File: src/rtl/program_loader.sv
// Framed byte-stream boot loader: assembles 20-bit words into instruction
// memory from address 0 and releases the core only after a verified load.
module program_loader #(
  parameter int INSTR_WIDTH    = 20,
  parameter int ADDR_WIDTH     = 8,
  parameter int TIMEOUT_CYCLES = 1024
) (
  input  logic                   clk,
  input  logic                   rst,
  input  logic                   start,
  input  logic [7:0]             rx_data,
  input  logic                   rx_valid,
  output logic                   rx_ready,
  output logic                   mem_we,
  output logic [ADDR_WIDTH-1:0]  mem_addr,
  output logic [INSTR_WIDTH-1:0] mem_wdata,
  output logic                   cpu_rst,
  output logic                   busy,
  output logic                   done,
  output logic                   error
);

  localparam int TW =
    (TIMEOUT_CYCLES > 1) ? $clog2(TIMEOUT_CYCLES) : 1;

  typedef enum logic [3:0] {
    S_IDLE,
    S_HEADER,
    S_BYTE0,
    S_BYTE1,
    S_BYTE2,
    S_WRITE,
    S_CHECK,
    S_DONE,
    S_ERROR
  } state_t;

  state_t        state, state_n;
  logic [TW-1:0] cnt, cnt_n;
  logic [7:0]    idx, idx_n;
  logic [7:0]    num, num_n;
  logic [7:0]    csum, csum_n;
  logic [7:0]    b0, b0_n;
  logic [7:0]    b1, b1_n;
  logic          accept;
  logic          t_hit;
  logic          recv_n;

  assign accept = rx_valid && rx_ready;

  always_comb begin
    state_n = state;
    cnt_n   = cnt;
    idx_n   = idx;
    num_n   = num;
    csum_n  = csum;
    b0_n    = b0;
    b1_n    = b1;
    t_hit   = 1'b0;

    // An accepted byte on the limit cycle wins over the timeout.
    if (TIMEOUT_CYCLES > 0 && rx_ready && !accept) begin
      if (cnt == TW'(TIMEOUT_CYCLES - 1))
        t_hit = 1'b1;
      else
        cnt_n = cnt + TW'(1);
    end
    if (accept) begin
      cnt_n  = '0;
      csum_n = csum ^ rx_data;
    end

    unique case (state)
      S_IDLE, S_DONE, S_ERROR: begin
        if (start) begin
          state_n = S_HEADER;
          cnt_n   = '0;
          idx_n   = '0;
          csum_n  = '0;
        end
      end
      S_HEADER: begin
        if (accept) begin
          num_n   = rx_data;
          state_n = (rx_data == 8'd0) ? S_CHECK : S_BYTE0;
        end
      end
      S_BYTE0: begin
        if (accept) begin
          b0_n    = rx_data;
          state_n = S_BYTE1;
        end
      end
      S_BYTE1: begin
        if (accept) begin
          b1_n    = rx_data;
          state_n = S_BYTE2;
        end
      end
      S_BYTE2: begin
        if (accept)
          state_n = (rx_data[7:4] != 4'h0) ? S_ERROR : S_WRITE;
      end
      S_WRITE: begin
        idx_n   = idx + 8'd1;
        state_n = (idx == num - 8'd1) ? S_CHECK : S_BYTE0;
      end
      S_CHECK: begin
        if (accept)
          state_n = (rx_data == csum) ? S_DONE : S_ERROR;
      end
      default: state_n = S_IDLE;
    endcase

    if (t_hit)
      state_n = S_ERROR;

    recv_n = (state_n == S_HEADER) || (state_n == S_BYTE0) ||
             (state_n == S_BYTE1)  || (state_n == S_BYTE2) ||
             (state_n == S_CHECK);
  end

  // Outputs are decoded from the next state so they are pure flops.
  always_ff @(posedge clk or posedge rst) begin
    if (rst) begin
      state     <= S_IDLE;
      cnt       <= '0;
      idx       <= '0;
      num       <= '0;
      csum      <= '0;
      b0        <= '0;
      b1        <= '0;
      rx_ready  <= 1'b0;
      mem_we    <= 1'b0;
      mem_addr  <= '0;
      mem_wdata <= '0;
      cpu_rst   <= 1'b1;
      busy      <= 1'b0;
      done      <= 1'b0;
      error     <= 1'b0;
    end else begin
      state    <= state_n;
      cnt      <= cnt_n;
      idx      <= idx_n;
      num      <= num_n;
      csum     <= csum_n;
      b0       <= b0_n;
      b1       <= b1_n;
      rx_ready <= recv_n;
      busy     <= recv_n || (state_n == S_WRITE);
      mem_we   <= (state_n == S_WRITE);
      if (state == S_BYTE2 && state_n == S_WRITE) begin
        mem_addr  <= ADDR_WIDTH'(idx);
        mem_wdata <= INSTR_WIDTH'({rx_data[3:0], b1, b0});
      end
      cpu_rst  <= (state_n != S_DONE);
      done     <= (state_n == S_DONE);
      error    <= (state_n == S_ERROR);
    end
  end

endmodule

File: config.mk
export PLATFORM = ihp-sg13g2
export DESIGN_NAME = program_loader
export DESIGN_NICKNAME = d
export VERILOG_FILES = /design/src/rtl/program_loader.sv
export SDC_FILE = /design/constraint.sdc
export NUM_CORES = 1
export LEC_CHECK = 0
export BUFFER_PORTS_ARGS = -buffer_cell sg13g2_buf_2
export CORE_MARGIN = 20
export CORE_UTILIZATION = 40
export CTS_CLUSTER_DIAMETER = 120
export DETAILED_ROUTE_END_ITERATION = 6
export HOLD_SLACK_MARGIN = 0.12
export PLACE_DENSITY = 0.64
export REMOVE_ABC_BUFFERS = 1
export SLEW_MARGIN = 20
export SYNTH_ARGS = -nofsm -noshare
export SYNTH_HDL_FRONTEND = slang
export SYNTH_SLANG_ARGS = --single-unit
File: constraint.sdc
create_clock -name clk -period 4.6 [get_ports clk]
set_clock_uncertainty 0.15 [all_clocks]
set_input_delay 1.15 -clock clk [delete_from_list [all_inputs] [get_ports clk]]
set_output_delay 1.15 -clock clk [all_outputs]
set_load 0.005 [all_outputs]
After elaboration in Yosys (flattened, before gate mapping)
Index checks and enable logic that the tools add are counted.
- mux-type cells: 24
- bitwise gates (word level): 1
- reductions and logical operators: 18
- eq/ne operators: 21
- order comparisons: 0
- shifts and indexed selects: 0
- $mul: 0
- div/mod/pow operators: 0
- $add $sub $neg: 3
- operators by type and width (kind ; count):
    two-way mux 10 bit ; 5
    two-way mux 4 bit ; 9
    equality test 4 x 3 -> 1 bit (second input constant) ; 8
    two-way mux 8 bit ; 4
    case mux 4 bit (7 select lines) ; 1
    equality test 4 x 2 -> 1 bit (second input constant) ; 4
    equality test 8 bit ; 2
    case mux 8 bit (2 select lines) ; 1
    adder 10 x 1 -> 10 bit (second input constant) ; 1
    equality test 10 bit (second input constant) ; 1
    adder 8 x 1 -> 8 bit (second input constant) ; 1
    equality test 4 x 1 -> 1 bit (second input constant) ; 2
    equality test 4 bit (second input constant) ; 2
    logical NOT 8 bit ; 1
    AND reduction 2 bit ; 4
    subtractor 8 x 1 -> 8 bit (second input constant) ; 1
    XOR 8 bit ; 1
    two-way mux 3 bit ; 2
    logical OR 1 bit ; 5
    logical NOT 4 bit ; 1
    != test 4 x 3 -> 1 bit (second input constant) ; 1
    nonzero test 4 bit ; 1
    logical AND 1 bit ; 3
    OR reduction 3 bit ; 1
    other kinds (4) ; 5
- RAM bits: 0
- bits in read-only memories: 0
- output and inout port bits: 34
- flip-flop bits (word level): 88
- bits in latches: 0
- memories kept: 0
- input bits: 12

Logic depth before layout (Yosys ltp)
Gate-level depths: netlist of run 1.
- depth in word-level cells: 11
- gate-level depth with buffers: 8

Worst setup path before layout of run 1
Ideal clock, no wire load.
- path kind: input -> register
- start point: in rx_valid
- end point: reg busy
- setup slack: 2405 ps
- cell stages on the path: 7
- library setup time: 135 ps
- data arrival time: 1910 ps
- cell sequence: nand2_2 -> nor3_1 -> and2_1 -> buf_4 -> nor4_1 -> a21o_1 -> nand3_1
- cells in the longest elaborated chain, start to end: 11
- ends and longest elaborated chain (what ; RTL line ; source):
    start, declared ; 12 ; input logic rx_valid,
    logical AND 1 bit * ; 49 ; assign accept = rx_valid && rx_ready;
    branches (longest 3 deep; another with case mux 4 bit (7 select lines)) ; -- ;
    two-way mux 4 bit * ; 115 ; if (t_hit)
    equality test 4 x 1 -> 1 bit / equality test 4 x 2 -> 1 bit (equally long branches) ; 118 ; recv_n = (state_n == S_HEADER) || (state_n == S_BYTE0) ||
    logical OR 1 bit (2 in a row) ; 118 ;
    logical OR 1 bit (2 in a row) ; 119 ; (state_n == S_BYTE1) || (state_n == S_BYTE2) ||
    logical OR 1 bit * ; 150 ; busy <= recv_n || (state_n == S_WRITE);
    end signal, assigned ; 150 ;
    end, declared ; 18 ; output logic busy,
Every way passes the cells marked *.
A chain may end at the register's enable or synchronous reset.

Final worst setup path of run 1
- start point: in rx_data[5]
- end point: reg mem_addr[6]
- cells in the longest elaborated chain, start to end: 7
- ends and longest elaborated chain (what ; RTL line ; source):
    start, declared ; 11 ; input logic [7:0] rx_data,
    equality test 8 bit, or another cell as far along ; 110 ; state_n = (rx_data == csum) ? S_DONE : S_ERROR;
    two-way mux 4 bit, or another cell as far along ; 110 ;
    two-way mux 4 bit (on tied branches) ; 109, 101, 83 ;
    case mux 4 bit (7 select lines) * ; 73 ; unique case (state)
    two-way mux 4 bit * ; 115 ;
    equality test 4 x 3 -> 1 bit * ; 152 ; if (state == S_BYTE2 && state_n == S_WRITE) begin
    logical AND 1 bit * ; 152 ;
    end signal, assigned ; 153 ; mem_addr <= ADDR_WIDTH'(idx);
    end, declared ; 15 ; output logic [ADDR_WIDTH-1:0] mem_addr,
Mark *: on every way between the ends. The rest lies on a longest branch, timed or not.

==> qor.csv, run 1 <==
metric;value;unit
Post-Route WL;12330;µm
syn_area_per_cell;20.81;µm²
total vias in the final route;2812;
Finished Core Util;46.42;%
post-layout min period;2601;ps
Worst Tran Pin Value;537.8;ps
ANT nets after route;0;
DR pass1 iterations;4;
n_diodes;0;
Worst setup SP type;input port;
fin worst setup slack;1999;ps
Metal2 usage;13.64;%
Layout area overhead;12.86;%
post-route insts no fill;440;
GPL Wtd Cong;0.4815;
pre-CTS setup slack;1635;ps
global route hottest layer;Metal2;
Metal4 global-route usage;0;%
DRC viols;0;
Std-Cell Rows;35;
width of the die;175.7;µm
failing checks;max-fanout violations;
Tot GR Track Use;5.495;%
power consumption;2243;µW
TAP cells;0;
Worst Hold Class;flop to flop;
per-cell routed wire length;28.03;µm
vias in the first global route;2953;
Vias/cell;6.391;
Syn Inst Count;354;
Die H;175.7;µm
Pwr per Cell Area;269.8;nW/µm²
die area;30870;µm²
initial core utilization;41.13;%
final setup fails;0;
register area share after synthesis;57.86;%
placed cells;414;
dominant synthesized flop cell;dfrbpq_1;
Max-Cap Viols;0;
Skew-Pair Late Insertion Delay;330;ps
Hold Vio Cnt, Final;0;
crit path capture type;flop;
largest net degree at the start of global routing;17;
CTS H-Tree Depth;4;
CTS Root Cell;buf_4;
status;finished with violations;
Multi-input gate area;2972;µm²
GR Layer Usage Metal3;8.890;%
WS Path Type;input port to flop;
fillers;1016;
Max Slew Vio Count;0;
IO Port Bufs;45;
CTS sink cnt;87;
total CTS buffers;17;
Max-slew headroom;78.55;%
Nets;445;
Fmax;384.4;MHz
PostCTS Resize Cnt;0;
TritonCTS clock tree;done;
CP required;4660;ps
post-synthesis register bit count;87;
crit-path max FO;8;
pins over their fanout limit;1;
worst IR drop on VDD;2022;µV
Sequential cell area;4262;µm²
DRT iter0 DRCs;132;
fraction of layout cells with a size suffix above 1;16.14;%
Bufs on Longest Clock Path;2;
Clock transition at path regs;30;ps
Mapped Area;7366;µm²
leakage;0.6459;µW
Final period util;56.55;%
first-pass GRT wire length;19170;µm
RSZ-0062 raised after global routing;false;
Setup Fix Bufs, Post-CTS;0;
CORE AREA;17910;µm²
distinct cell type count after synthesis;35;
GRT overflow;0;
CTS Hold Buffers Added;0;
initial antenna violation count;0;
setup TNS;0;ps
Final HPWL DP;9405;µm
warnings from Yosys;1;
Ports;46;
CP arrival;2670;ps
==> logic make-up after synthesis <==
kind of cell    share of synthesized area, %
buf+inv                                1.798
flops                                  57.86
mux                                    13.05
compound gates                         5.121
simple gates                           16.85
xor+xnor                               5.320
==> worst paths after layout <==
| path | to | cells after the start | slack [ps] | start |
|---|---|---|---|---|
| min reg2reg | mem_addr[7] | 2 | 140 | mem_addr[7] |
| max in group asynchronous | mem_wdata[14] | 6 | 2300 | rst |
| min | mem_addr[7] | 2 | 140 | mem_addr[7] |
| min in group asynchronous | cpu_rst | 2 | 960 | rst |
| max | mem_addr[6] | 6 | 2000 | rx_data[5] |
| max reg2reg | mem_addr[6] | 5 | 2810 | state[2] |
==> registers in the layout (all words and copies together), names as in the netlist, 3 cells and up <==
register	flops
b0	8
mem_wdata	20
mem_addr	8
idx	8
cnt	10
state	3
num	8
csum	8
b1	8
==> cell usage after synthesis, types with 7 or more instances <==
master    instances  area, µm²
xor2_1           13      188.7
dfrbpq_1         87       4262
inv_1             9      48.99
o21ai_1          18      163.3
nand3_1          13      117.9
nor2_1           26      188.7
buf_1             7      50.80
mux2_1           53      961.6
a21oi_1          10      90.72
nand4_1           9      97.98
xnor2_1          14      203.2
nand2_1          26      188.7
nor3_1            7      63.50
==> layer usage <==
layer | vias to the layer above | wire, µm
Metal3 | 33 | 5497
Metal5 | - | 0
Metal4 | 0 | 183
Metal1 | 1484 | -
Metal2 | 1295 | 6652
==> layout by cell type, fill, tap and decap left out, types with 6 or more instances in the layout <==
master    instances
buf_2            45
nand4_1           9
buf_8            16
nand3_1          13
and2_1            6
nor2_1           26
dfrbpq_1         87
mux2_1           53
a21oi_1          10
nor3_1            7
inv_1            18
xor2_1           13
buf_1            25
xnor2_1          14
nand3b_1          6
nor2b_1           6
nand2_1          26
o21ai_1          18
==> per-stage QoR <==
step | hold slack [ps] | instance area [µm²]
floorplan | 114.5 | 7283
global placement | 126.2 | 7873
detailed placement | 130.9 | 7873
CTS | 140.3 | 8314
global route | 163.4 | 8314
finish | 138.5 | 8314
==> power by group <==
part           internal, µW  total (µW)  switching (µW)
clock                   268         461             193
combinational           214         413             199
sequential             1280        1370            91.4
==> critical path: stages <==
cell and delay [ps]:
buf_2 100, nor4_2 250, nand4_1 530, buf_1 270, buf_1 200, mux2_1 170
==> final cells by class <==
class	count	area share, %
Timing Repair Buffer	70	7.093
Clock inverter	9	0.5893
Sequential cell	87	51.27
Clock buffer	17	4.714
Multi-Input combinational cell	248	35.75
Inverter	9	0.5893
No activity file was read; power rests on OpenSTA's default activity.
==> run 2: changes to the inputs <==
==> constraint.sdc (replaced) <==
create_clock -name clk -period 2.7 [get_ports clk]
set_clock_uncertainty 0.15 [all_clocks]
set_input_delay 0.675 -clock clk [delete_from_list [all_inputs] [get_ports clk]]
set_output_delay 0.675 -clock clk [all_outputs]
set_load 0.005 [all_outputs]
==> run 2 against run 1 <==
Effect of this change: the run still ends with max-fanout violations unresolved; wire length decreased by 1.1%; power increased by 70%; register-to-register slack worse by 1800 ps; non-clock buffer count is 6 higher; hold slack lost 3.4 ps; first-iteration DRC count is 44% lower; combinational power grew 70%; sequential power grew 70%; clock-buffer cell count unchanged; clock power increased by 69%; sequential share of layout area is 0.28 points lower; die area did not move; largest power group unchanged.
==> qor.csv, run 2 (synthesized netlist as in run 1, its figures left out) <==
metric;value;unit
Worst setup SP type;input port;
commonest non-fill, non-tap cell in the layout;dfrbpq_1;
CTS Hold Buffers Added;0;
status;finished with violations;
post-route cell area;8359;µm²
final setup fails;0;
Reg2Reg Capture Point;mem_addr[6];
RSZ-0062 raised after global routing;false;
IO Port Bufs;45;
WS Path Type;input port to flop;
ANT nets after route;0;
Final HPWL DP;9285;µm
leakage;0.6462;µW
Seq pwr share;61.2;%
Nets;451;
Vias/cell;6.247;
Ports;46;
CP required;2770;ps
Bufs on Longest Clock Path;2;
Setup Fix Bufs, Post-CTS;0;
Final period util;68.74;%
r2r startpoint;state[2];
total vias in the final route;2786;
Tot GR Track Use;5.499;%
biggest regs;mem_wdata x20, cnt x10;
Layout area overhead;13.47;%
initial core utilization;41.13;%
Worst R2R Setup Slack;990;ps
TritonCTS clock tree;done;
CP endpoint;mem_addr[6];
Area after DPL;7918;µm²
per-cell routed wire length;27.34;µm
Largest Register;mem_wdata;
crit path capture type;flop;
fraction of layout cells with a size suffix above 1;16.14;%
CTS sink cnt;87;
Sw Share;21.37;%
most frequent cells in the layout;87 x dfrbpq_1, 53 x mux2_1, 46 x buf_2, 30 x buf_1;
Skew-Pair Late Insertion Delay;330;ps
first-pass GRT wire length;19410;µm
worst IR drop on VDD;4195;µV
Worst Hold Class;flop to flop;
DR pass1 iterations;4;
Die H;175.7;µm
Clock transition at path regs;30;ps
Worst Reg2Reg Path Length in Cells;7;
Max-Cap Viols;0;
Max-slew headroom;85.02;%
PostCTS Resize Cnt;0;
max reg flops;20;
Post-Route WL;12190;µm
pre-CTS setup slack;473.2;ps
Fmax;538.8;MHz
Net Sw Power;815.2;µW
setup TNS;0;ps
width of the die;175.7;µm
die area;30870;µm²
fillers;1023;
Worst Tran Pin Value;375.5;ps
CTS H-Tree Depth;4;
initial antenna violation count;0;
post-layout min period;1856;ps
CORE AREA;17910;µm²
total CTS buffers;17;
Max Slew Vio Count;0;
crit-path max FO;8;
TAP cells;0;
Clk pwr share;20.4;%
pins over their fanout limit;1;
CTS Root Cell;buf_4;
vias in the first global route;2956;
P_int;2999;µW
n_diodes;0;
combinational share of power;18.4;%
fin worst setup slack;844.1;ps
Std-Cell Rows;35;
DRC viols;0;
hold path cells;2;
GPL Wtd Cong;0.4764;
DRT iter0 DRCs;74;
Pwr per Cell Area;456.4;nW/µm²
GRT overflow;0;
failing checks;max-fanout violations;
CP arrival;1920;ps
Crit. Startpoint;rx_data[6];
Finished Core Util;46.68;%
Hold Vio Cnt, Final;0;
largest net degree at the start of global routing;17;
## run 2: cell count changes in the layout (fill, tap and decap cells not counted), sizes merged
cell	previous run	this run
buf	87	93
## run 2: cell type report
| type | count | area, µm² | area share [%] |
|---|---|---|---|
| Sequential cell | 87 | 4262 | 50.99 |
| Inverter | 9 | 48.99 | 0.5861 |
| Clock inverter | 9 | 48.99 | 0.5861 |
| Timing Repair Buffer | 76 | 635.0 | 7.597 |
| Clock buffer | 17 | 391.9 | 4.689 |
| Multi-Input combinational cell | 248 | 2972 | 35.55 |
## run 2: worst min path at each step
stage / from / to / slack, ps
after floorplan: cnt[3] / cnt[3] / 110
after global placement: mem_addr[7] / mem_addr[7] / 120
after detailed placement: mem_addr[7] / mem_addr[7] / 130
after CTS: mem_addr[7] / mem_addr[7] / 140
after global routing: cnt[3] / cnt[3] / 160
final: mem_addr[7] / mem_addr[7] / 140
## run 2: metrics by stage
| stage | hold slack [ps] | power (µW) | instances |
|---|---|---|---|
| global route | 156.9 | 3991 | 446 |
| finish | 135.0 | 3815 | 446 |
| detailed placement | 131.0 | 3056 | 420 |
| CTS | 141.3 | 3843 | 446 |
| floorplan | 114.5 | 2836 | 344 |
| global placement | 123.5 | 3038 | 420 |
## run 2: critical path, cell delays in order
cell and delay (ps):
buf_2 100, nor4_2 250, nand4_1 200, buf_1 150
buf_1 180, buf_1 200, mux2_1 160
## run 2: power groups by stage
| stage | Clock, µW | Sequential (µW) | Combinational, µW |
|---|---|---|---|
| after detailed placement | 0 | 2350 | 702 |
| after floorplan | 0 | 2320 | 513 |
| after CTS | 799 | 2340 | 706 |
| after global routing | 846 | 2360 | 784 |
| after global placement | 0 | 2350 | 688 |
| final | 779 | 2330 | 703 |
## run 2: routing by layer
| metal | vias up | GRT usage, % | wire length, µm |
|---|---|---|---|
| Metal5 | - | 0 | 0 |
| Metal4 | 0 | 0 | 165 |
| Metal3 | 27 | 9.171 | 5556 |
| Metal2 | 1259 | 13.29 | 6472 |
| Metal1 | 1500 | - | - |
==> run 3: changes to the inputs <==
==> constraint.sdc (replaced) <==
create_clock -name clk -period 1.75 [get_ports clk]
set_clock_uncertainty 0.15 [all_clocks]
set_input_delay 0.4375 -clock clk [delete_from_list [all_inputs] [get_ports clk]]
set_output_delay 0.4375 -clock clk [all_outputs]
set_load 0.005 [all_outputs]
==> run 3 against run 2 <==
Effect of this change: the run still ends with max-fanout violations unresolved; final cell count increased by 2.5%; largest cell class unchanged; critical endpoint is now busy; critical path depth is the same; sequential power increased by 55%.
==> qor.csv, run 3 (synthesized netlist as in run 1, its figures left out) <==
metric;value;unit
total vias in the final route;2877;
CP required;1820;ps
initial core utilization;41.13;%
Seq pwr share;60.9;%
Ports;46;
vias in the first global route;3105;
initial antenna violation count;0;
RSZ-0062 raised after global routing;false;
DR pass1 iterations;4;
GR Layer Usage Metal3;9.238;%
Nets;462;
commonest non-fill, non-tap cell in the layout;dfrbpq_1;
fillers;1011;
pins over their fanout limit;1;
Metal2 usage;14.50;%
Die H;175.7;µm
per-cell routed wire length;27.83;µm
slowest CP cell;dfrbpq_1;
Post-Route WL;12720;µm
first-pass GRT wire length;20250;µm
CTS H-Tree Depth;4;
routed length on Metal3;5585;µm
final setup fails;0;
global route hottest layer;Metal2;
Skew-Pair Late Insertion Delay;340;ps
placed cells;431;
min-delay src;mem_addr[7];
crit-path cells;nor2b_2 -> buf_1 -> a22oi_1 -> o21ai_1 -> or4_1 -> nand4_1 -> nand3_1;
leakage;0.6399;µW
CP arrival;1660;ps
Fmax;625.8;MHz
n_diodes;0;
Pwr per Cell Area;699.8;nW/µm²
Metal4 global-route usage;0;%
WS Path Type;flop to flop;
crit path capture type;flop;
Layout area overhead;14.85;%
slowest stage delay, CP;260;ps
post-route insts no fill;457;
DRT iter0 DRCs;118;
crit-path max FO;8;
Std-Cell Rows;35;
P_int;4639;µW
ANT nets after route;0;
post-layout min period;1598;ps
TritonCTS clock tree;done;
status;finished with violations;
Tot GR Track Use;5.780;%
PostCTS Resize Cnt;0;
die area;30870;µm²
CORE AREA;17910;µm²
Metal2 WL;7009;µm
Final period util;91.31;%
DRC viols;0;
biggest regs;mem_wdata x20, cnt x10;
r2r startpoint;state[2];
Clock transition at path regs;30;ps
Worst Hold End;mem_addr[7];
GRT overflow;0;
Worst Hold Class;flop to flop;
TAP cells;0;
Finished Core Util;47.24;%
Clk pwr share;20.5;%
Net Sw Power;1281;µW
Setup Fix Bufs, Post-CTS;0;
Sw Share;21.63;%
Reg2Reg Capture Point;busy;
Max-slew headroom;87.91;%
WP buf/inv;1;
setup TNS;0;ps
max reg flops;20;
Vias/cell;6.295;
Top delay family on crit path;simple AND/OR/NAND/NOR gates;
width of the die;175.7;µm
CTS Root Cell;buf_4;
Worst Tran Pin Value;303.2;ps
fraction of layout cells with a size suffix above 1;17.72;%
Bufs on Longest Clock Path;2;
failing checks;max-fanout violations;
IO Port Bufs;45;
Multi-input gate area;2972;µm²
worst IR drop on VDD;5427;µV
largest net degree at the start of global routing;17;
Sequential cell area;4262;µm²
Hold Vio Cnt, Final;0;
power consumption;5921;µW
hold path cells;2;
Worst Reg2Reg Path Length in Cells;7;
most frequent cells in the layout;87 x dfrbpq_1, 54 x buf_2, 53 x mux2_1, 32 x buf_1;
CTS sink cnt;87;
Metal4 wire len;122;µm
Worst R2R Setup Slack;150;ps
Max Slew Vio Count;0;
Final HPWL DP;9688;µm
combinational share of power;18.6;%
GPL Wtd Cong;0.4794;
Largest Register;mem_wdata;
CTS Hold Buffers Added;0;
Max-Cap Viols;0;
Crit path depth;7;
total CTS buffers;17;
Worst setup SP type;flop;
run 3: cell types whose count changed in the layout (fill, tap and decap cells not counted), sizes merged:
cell,previous run,this run
buf,93,104
run 3: how the worst max path moves through the flow:
stage / start / end / slack [ps]
2_1_floorplan: rx_valid / busy / -1060
3_3_place_gp: rx_data[1] / busy / 30
3_5_place_dp: rx_data[1] / busy / -7
4_1_cts: state[2] / busy / 180
5_1_grt: state[2] / busy / 20
6_report: state[2] / busy / 150
run 3: layout make-up:
| type | instances | area share [%] |
|---|---|---|
| Clock inverter | 9 | 0.5790 |
| Timing Repair Buffer | 87 | 8.707 |
| Clock buffer | 17 | 4.632 |
| Sequential cell | 87 | 50.38 |
| Multi-Input combinational cell | 248 | 35.13 |
| Inverter | 9 | 0.5790 |
run 3: metal layers:
metal	part of all wire (%)	up-vias
Metal5	0	-
Metal4	0.96	0
Metal3	44	28
Metal2	55	1328
Metal1	-	1521
run 3: power by group through the flow:
stage          combinational (µW)  clock (µW)  sequential [µW]
2_1_floorplan                 791           0             3590
4_1_cts                      1110        1240             3620
3_3_place_gp                 1080           0             3630
6_report                     1100        1210             3610
3_5_place_dp                 1090           0             3650
5_1_grt                      1220        1310             3650
run 3: metrics by stage:
| step | instance area, µm² | hold slack [ps] | setup WS (ps) |
|---|---|---|---|
| after detailed placement | 8020 | 127.0 | -7.044 |
| after global placement | 8020 | 124.0 | 31.15 |
| after global routing | 8461 | 145.5 | 23.31 |
| final | 8461 | 134.3 | 152.1 |
| after CTS | 8461 | 137.4 | 175.8 |
| after floorplan | 7283 | 114.5 | -1064 |
run 3: worst min-delay path: cells and delay by family, from the launching register on:
kind / cells / cell delay, ps
AO/OA/AOI/OAI: 1 / 40
flip-flops: 1 / 180
AND/OR/NAND/NOR: 1 / 40
